<file path="config.mk">
export PLATFORM = asap7
export DESIGN_NAME = serial_frame_tx
export DESIGN_NICKNAME = d
export VERILOG_FILES = /design/src/rtl/serial_frame_tx.sv
export SDC_FILE = /design/constraint.sdc
export NUM_CORES = 1
export LEC_CHECK = 0
export BUFFER_PORTS_ARGS = -buffer_cell BUFx2_ASAP7_75t_R
export CAP_MARGIN = 30
export CORE_MARGIN = 1
export CORE_UTILIZATION = 55
export CORNER = BC
export DETAILED_ROUTE_END_ITERATION = 16
export PLACE_DENSITY = 0.78
export SETUP_SLACK_MARGIN = 50.0
export SYNTH_ARGS = -nofsm -noshare
export SYNTH_HDL_FRONTEND = slang
export SYNTH_SLANG_ARGS = --single-unit
export TNS_END_PERCENT = 5
</file>
<file path="constraint.sdc">
# times in ps, capacitances in fF
create_clock -name clk -period 390 [get_ports clk]
set_input_delay 0 -clock clk [delete_from_list [all_inputs] [get_ports clk]]
set_output_delay 0 -clock clk [all_outputs]
set_load 1 [all_outputs]
</file>
<file path="src/rtl/serial_frame_tx.sv">
// serial_frame_tx
// Serial frame source for the 1101 sequence detector. It takes a parallel
// word through a ready/load handshake, then sends one bit per clock: a sync
// marker (MSB first), the payload (MSB first), and GAP_W idle zero bits.
//
// Ports
//   clk        rising-edge clock
//   rst_n      synchronous active-low reset
//   data_in    payload word, sampled only on accept (load && ready)
//   load       producer request
//   ready      high only while idle
//   bit_out    serial bit, 0 whenever bit_valid is low
//   bit_valid  high during sync and payload bits
//   sync_phase high while bit_out carries a sync-marker bit
//   done       one-cycle pulse on the last payload bit
//
// State | meaning
// IDLE  | waiting for load; ready=1
// SYNC  | shifting out the sync marker
// DATA  | shifting out the payload; done on the final bit
// GAP   | idle zero bits before returning to IDLE
module serial_frame_tx #(
  parameter int                DATA_W = 16,
  parameter int                SYNC_W = 4,
  parameter logic [SYNC_W-1:0] SYNC   = 4'b1101,
  parameter int                GAP_W  = 2
) (
  input  logic              clk,
  input  logic              rst_n,
  input  logic [DATA_W-1:0] data_in,
  input  logic              load,
  output logic              ready,
  output logic              bit_out,
  output logic              bit_valid,
  output logic              sync_phase,
  output logic              done
);

  localparam int MAX_SD = (SYNC_W > DATA_W) ? SYNC_W : DATA_W;
  localparam int MAX_W  = (MAX_SD > GAP_W) ? MAX_SD : GAP_W;
  localparam int CNT_W  = $clog2(MAX_W + 1);

  localparam logic [1:0] ST_IDLE = 2'd0;
  localparam logic [1:0] ST_SYNC = 2'd1;
  localparam logic [1:0] ST_DATA = 2'd2;
  localparam logic [1:0] ST_GAP  = 2'd3;

  logic [1:0]        state_q, state_d;
  logic [CNT_W-1:0]  cnt_q, cnt_d;
  logic [SYNC_W-1:0] sync_q, sync_d;
  logic [DATA_W-1:0] data_q, data_d;

  logic ready_q, ready_d;
  logic bit_out_q, bit_out_d;
  logic bit_valid_q, bit_valid_d;
  logic sync_phase_q, sync_phase_d;
  logic done_q, done_d;

  logic last_bit;

  // The counter is reloaded on each state entry and the move happens when
  // it reaches 1, so every state lasts exactly its reload value in cycles.
  assign last_bit = (cnt_q == CNT_W'(1));

  always_comb begin
    state_d = state_q;
    cnt_d   = cnt_q;
    sync_d  = sync_q;
    data_d  = data_q;
    case (state_q)
      ST_IDLE: begin
        if (load) begin
          state_d = ST_SYNC;
          cnt_d   = CNT_W'(SYNC_W);
          sync_d  = SYNC;
          data_d  = data_in;
        end
      end
      ST_SYNC: begin
        sync_d = sync_q << 1;
        if (last_bit) begin
          state_d = ST_DATA;
          cnt_d   = CNT_W'(DATA_W);
        end else begin
          cnt_d = cnt_q - CNT_W'(1);
        end
      end
      ST_DATA: begin
        data_d = data_q << 1;
        if (last_bit) begin
          if (GAP_W == 0) begin
            state_d = ST_IDLE;
            cnt_d   = '0;
          end else begin
            state_d = ST_GAP;
            cnt_d   = CNT_W'(GAP_W);
          end
        end else begin
          cnt_d = cnt_q - CNT_W'(1);
        end
      end
      ST_GAP: begin
        if (last_bit) begin
          state_d = ST_IDLE;
          cnt_d   = '0;
        end else begin
          cnt_d = cnt_q - CNT_W'(1);
        end
      end
      default: begin
        state_d = ST_IDLE;
        cnt_d   = '0;
      end
    endcase
  end

  // Outputs are decoded from the next state so that they can be registered
  // alongside it, keeping every output a flop with no input-to-output path.
  always_comb begin
    ready_d      = (state_d == ST_IDLE);
    bit_valid_d  = (state_d == ST_SYNC) || (state_d == ST_DATA);
    sync_phase_d = (state_d == ST_SYNC);
    done_d       = (state_d == ST_DATA) && (cnt_d == CNT_W'(1));
    bit_out_d    = 1'b0;
    if (state_d == ST_SYNC) begin
      bit_out_d = sync_d[SYNC_W-1];
    end else if (state_d == ST_DATA) begin
      bit_out_d = data_d[DATA_W-1];
    end
  end

  always_ff @(posedge clk) begin
    if (!rst_n) begin
      state_q      <= ST_IDLE;
      cnt_q        <= '0;
      sync_q       <= '0;
      data_q       <= '0;
      ready_q      <= 1'b1;
      bit_out_q    <= 1'b0;
      bit_valid_q  <= 1'b0;
      sync_phase_q <= 1'b0;
      done_q       <= 1'b0;
    end else begin
      state_q      <= state_d;
      cnt_q        <= cnt_d;
      sync_q       <= sync_d;
      data_q       <= data_d;
      ready_q      <= ready_d;
      bit_out_q    <= bit_out_d;
      bit_valid_q  <= bit_valid_d;
      sync_phase_q <= sync_phase_d;
      done_q       <= done_d;
    end
  end

  assign ready      = ready_q;
  assign bit_out    = bit_out_q;
  assign bit_valid  = bit_valid_q;
  assign sync_phase = sync_phase_q;
  assign done       = done_q;

endmodule
</file>
==> results list <==
- The floorplan step set the die height to between 8 and 9 um.
* Final hold viol count: 0
- The worst setup path is captured at a flip-flop.
- Minimum period implied by the final worst setup slack: 231 ps
- Width of the chip: between 8 and 9 um
* #FFs+latches synth: 32
- Wirelength, routed: between 300 and 400 um
* Final number of setup-violating endpoints: 0
- Boundary Pins: 24
* Dominant cell type by area after synthesis: DFFHQNx1_ASAP7_75t_R
* Utilization after layout: 68.2%
- Row generation in the floorplan step produced 23 rows.
- Synth Net Count: 204
* Share of total power in the clock network: a little over a quarter
- Post-route worst setup slack: 159 ps
- Grt ovf: 0
- Area added between synthesis and finish: 16.4%
- The floorplan step defined a die boundary enclosing roughly 73 um^2.
- The netlist uses 36 different library cells.
* Maximum root-to-sink buffer count: 2
- Once detail routing completed, the nets flagged for antenna violations numbered 0.
- All-layer global routing usage: under 10%
- After synthesis, the share of flip-flops with an asynchronous set or reset is 0%.
- Clock-pin slew was measured on the worst setup and hold paths at 22 ps.
- Starting DRT DRC Count: 64
- Biggest fanout along the worst timing path: 17
* Peak per-stage delay on the critical path: around 67 ps
- Worst slack, placed: 158 ps
- In the synthesized netlist, the number of instances is about 190.
- Post-Syn Area per Cell: 0.127 um^2
* Detailed-routing iteration count for the pre-antenna-repair pass: 2
* Proportion of synthesized chip area in sequential cells: roughly 40%
* H-tree levels: 2
* Worst-path cell with the longest stage delay: DFFHQNx1_ASAP7_75t_R
- The repair_antennas step left the layout with diodes totalling 0.
* Achievable Freq: between 4 and 5 GHz
* Top-area cell type share of the netlist area: roughly two fifths
- For this run, the number of Yosys warnings is 1.
* CTS tree: built
* Fin crit share: 59.3%
- Critical Path, Cell by Cell: INVx1, AND2x2, AND4x1, OA211x2, AND4x2
* Routed M3 length: between 150 and 200 um
- Largest voltage drop on the vdd net: 0.00294 V
* Measured slew at the worst slew-check pin: around 140 ps
* Maximum Capacitance Violations: 0
* Fraction of layout instances using a drive strength above 1: a little under half
* Maximum number of pins on one net before global-route repair: 25
- Detail Route M4 WL: approximately 35 um
- Final slew viol count: 0
- Switching Power: ~81 uW
- Routed length per placed instance: approximately 1.5 um
* Number of design rule violations left after detail routing: 0
* Via count of the first global-routing pass: between 1500 and 2000
- Sw Share: between 20% and 30%
- The net count of the finished layout is around 240.
- Signal routing reaches up to M5.
* Number of sinks on the clock net: 32
- Share of total power in combinational logic: 23.2%
- The most used flip-flop cell after synthesis is DFFHQNx1_ASAP7_75t_R.
* Class of the worst hold path: in -> reg
* Post-synth top cells: DFFHQNx1_ASAP7_75t_R, INVx1_ASAP7_75t_R, OA21x2_ASAP7_75t_R, OR3x1_ASAP7_75t_R, OA211x2_ASAP7_75t_R
- Number of port buffers: 23
* DRT M2 WL: between 150 and 200 um
- Summed over all nets, the half-perimeter wirelength after detailed placement is ~280 um.
* Power density relative to cell area: between 10000 and 15000 nW/um^2
- Std-Cell Core Area: between 40 and 50 um^2
- Synth top area cells: DFFHQNx1_ASAP7_75t_R, OA21x2_ASAP7_75t_R, OA211x2_ASAP7_75t_R
* Dominant cell by count in the synthesized netlist: DFFHQNx1_ASAP7_75t_R
- The mapped netlist covers approximately 24 um^2.
- Critical path startpoint category: flip-flop
- After detailed routing, the number of vias per cell comes to between 6 and 7.
- CTS Root Cell: BUFx2_ASAP7_75t_R
- Sequential group share of total power: about half
* Static leakage: between 0.015 and 0.02 uW
- The congestion estimate from routability-driven global placement came to 0.483.
- Post-route clock skew: about 2.9 ps
- Data on the critical path arrives at its endpoint at 260 ps.
* Outcome: finished clean
* Aggregate negative setup slack: 0 ps
- The first global-routing pass estimated between 600 and 700 um of wire.
- Post-CTS timing repair inserted 0 buffers for setup.
- Setup repair after global routing missed its margin: false
* Clock latency on the worst-skew pair: between 30 and 40 ps
- Clock buffer count from CTS: 5
- At the worst endpoint, the required time is 419 ps.
- Category of the critical setup timing path: reg -> reg
* Internal portion of total power: around 210 uW
- Worst slew margin relative to its limit: ~55%
* Total power of the final layout: about 290 uW
- The initial utilization of the core area, before any placement, comes to approximately three fifths.
* Detailed-route via count: 1689
-- cell families (layout without fill, tap and decap cells) --
| family | Yosys count | in the layout | share of synthesized area, % |
|---|---|---|---|
| buf+inv | 44 | 81 | 11.2 |
| xor+xnor | 2 | 2 | 1.36 |
| compound gates | 55 | 55 | 26.3 |
| flops | 32 | 32 | 39.6 |
| simple gates | 52 | 52 | 21.5 |
-- what timing repair did --
item,CTS,global route
resized for setup,0,0
hold buffers,19,0
hold endpoints to repair,21,0
-- final cells by class --
type | instances | area [um^2]
fill | 208 | 12.8
multi-input combinational | 109 | 11.6
sequential | 32 | 9.33
timing repair buffer | 42 | 3.06
inverter | 32 | 1.43
tap | 46 | 1.34
clock buffer | 7 | 0.671
-- critical path: cells and delay by family, from the launching register on --
| family | cells | cell delay [ps] |
|---|---|---|
| and+or+nand+nor | 3 | 79 |
| AOI/OAI and AO/OA | 1 | 19 |
| buffers and inverters | 1 | 57 |
| DFF | 1 | 67 |
-- path summary, 6_finish.rpt --
check,startpoint,endpoint,slack [ps],depth (start not counted)
setup / recovery,state_q[0],done,159,5
hold reg to reg,sync_q[0],sync_q[0],43,1
hold / removal,data_in[15],data_q[15],3,5
setup reg to reg,state_q[0],done,159,5
-- per-stage QoR --
| step | hold slack [ps] | cells | area (um^2) |
|---|---|---|---|
| finish | 2.56 | 268 | 27.4 |
| global route | 2.93 | 268 | 27.4 |
| CTS | 2.44 | 268 | 27.4 |
| detailed placement | 27.6 | 242 | 25.4 |
| global placement | 27.7 | 242 | 25.4 |
| floorplan | 15.3 | 185 | 23.6 |
-- layout by cell type, fill, tap and decap left out, drive strengths merged --
cell type / instances
AO22: 1
OA21: 20
AO221: 4
OR4: 1
AND3: 5
DFFHQN: 32
AOI21: 1
OA22: 1
OR2: 2
INV: 32
AO32: 1
NAND3: 1
AND4: 4
AO21: 8
BUF: 49
AO222: 1
OR3: 16
NAND2: 7
OA211: 14
OAI21: 2
XNOR2: 2
AND2: 8
AOI22: 1
AOI211: 1
NOR2: 7
AND5: 1
-- metal layers --
layer,vias up,track usage [%]
M7,-,0
M6,0,0
M5,0,2.67
M4,19,3.01
M3,86,13.3
M2,880,17.2
M1,704,-
-- state kept, by name, indices dropped and copies added, names as in the netlist --
| signal | cells |
|---|---|
| bit_out | 1 |
| bit_valid | 1 |
| cnt_q | 5 |
| data_q | 16 |
| done | 1 |
| ready | 1 |
| state_q | 2 |
| sync_phase | 1 |
| sync_q | 4 |
-- power groups by stage --
stage	Combinational [uW]	Sequential (uW)	Clock, uW
2_1_floorplan	62.1	149	0
3_3_place_gp	63.3	153	0
3_5_place_dp	64.0	153	0
4_1_cts	68.4	149	78.2
5_1_grt	71.4	149	80.6
6_report	68.3	149	77.8
(Power assumes the default switching activity.)
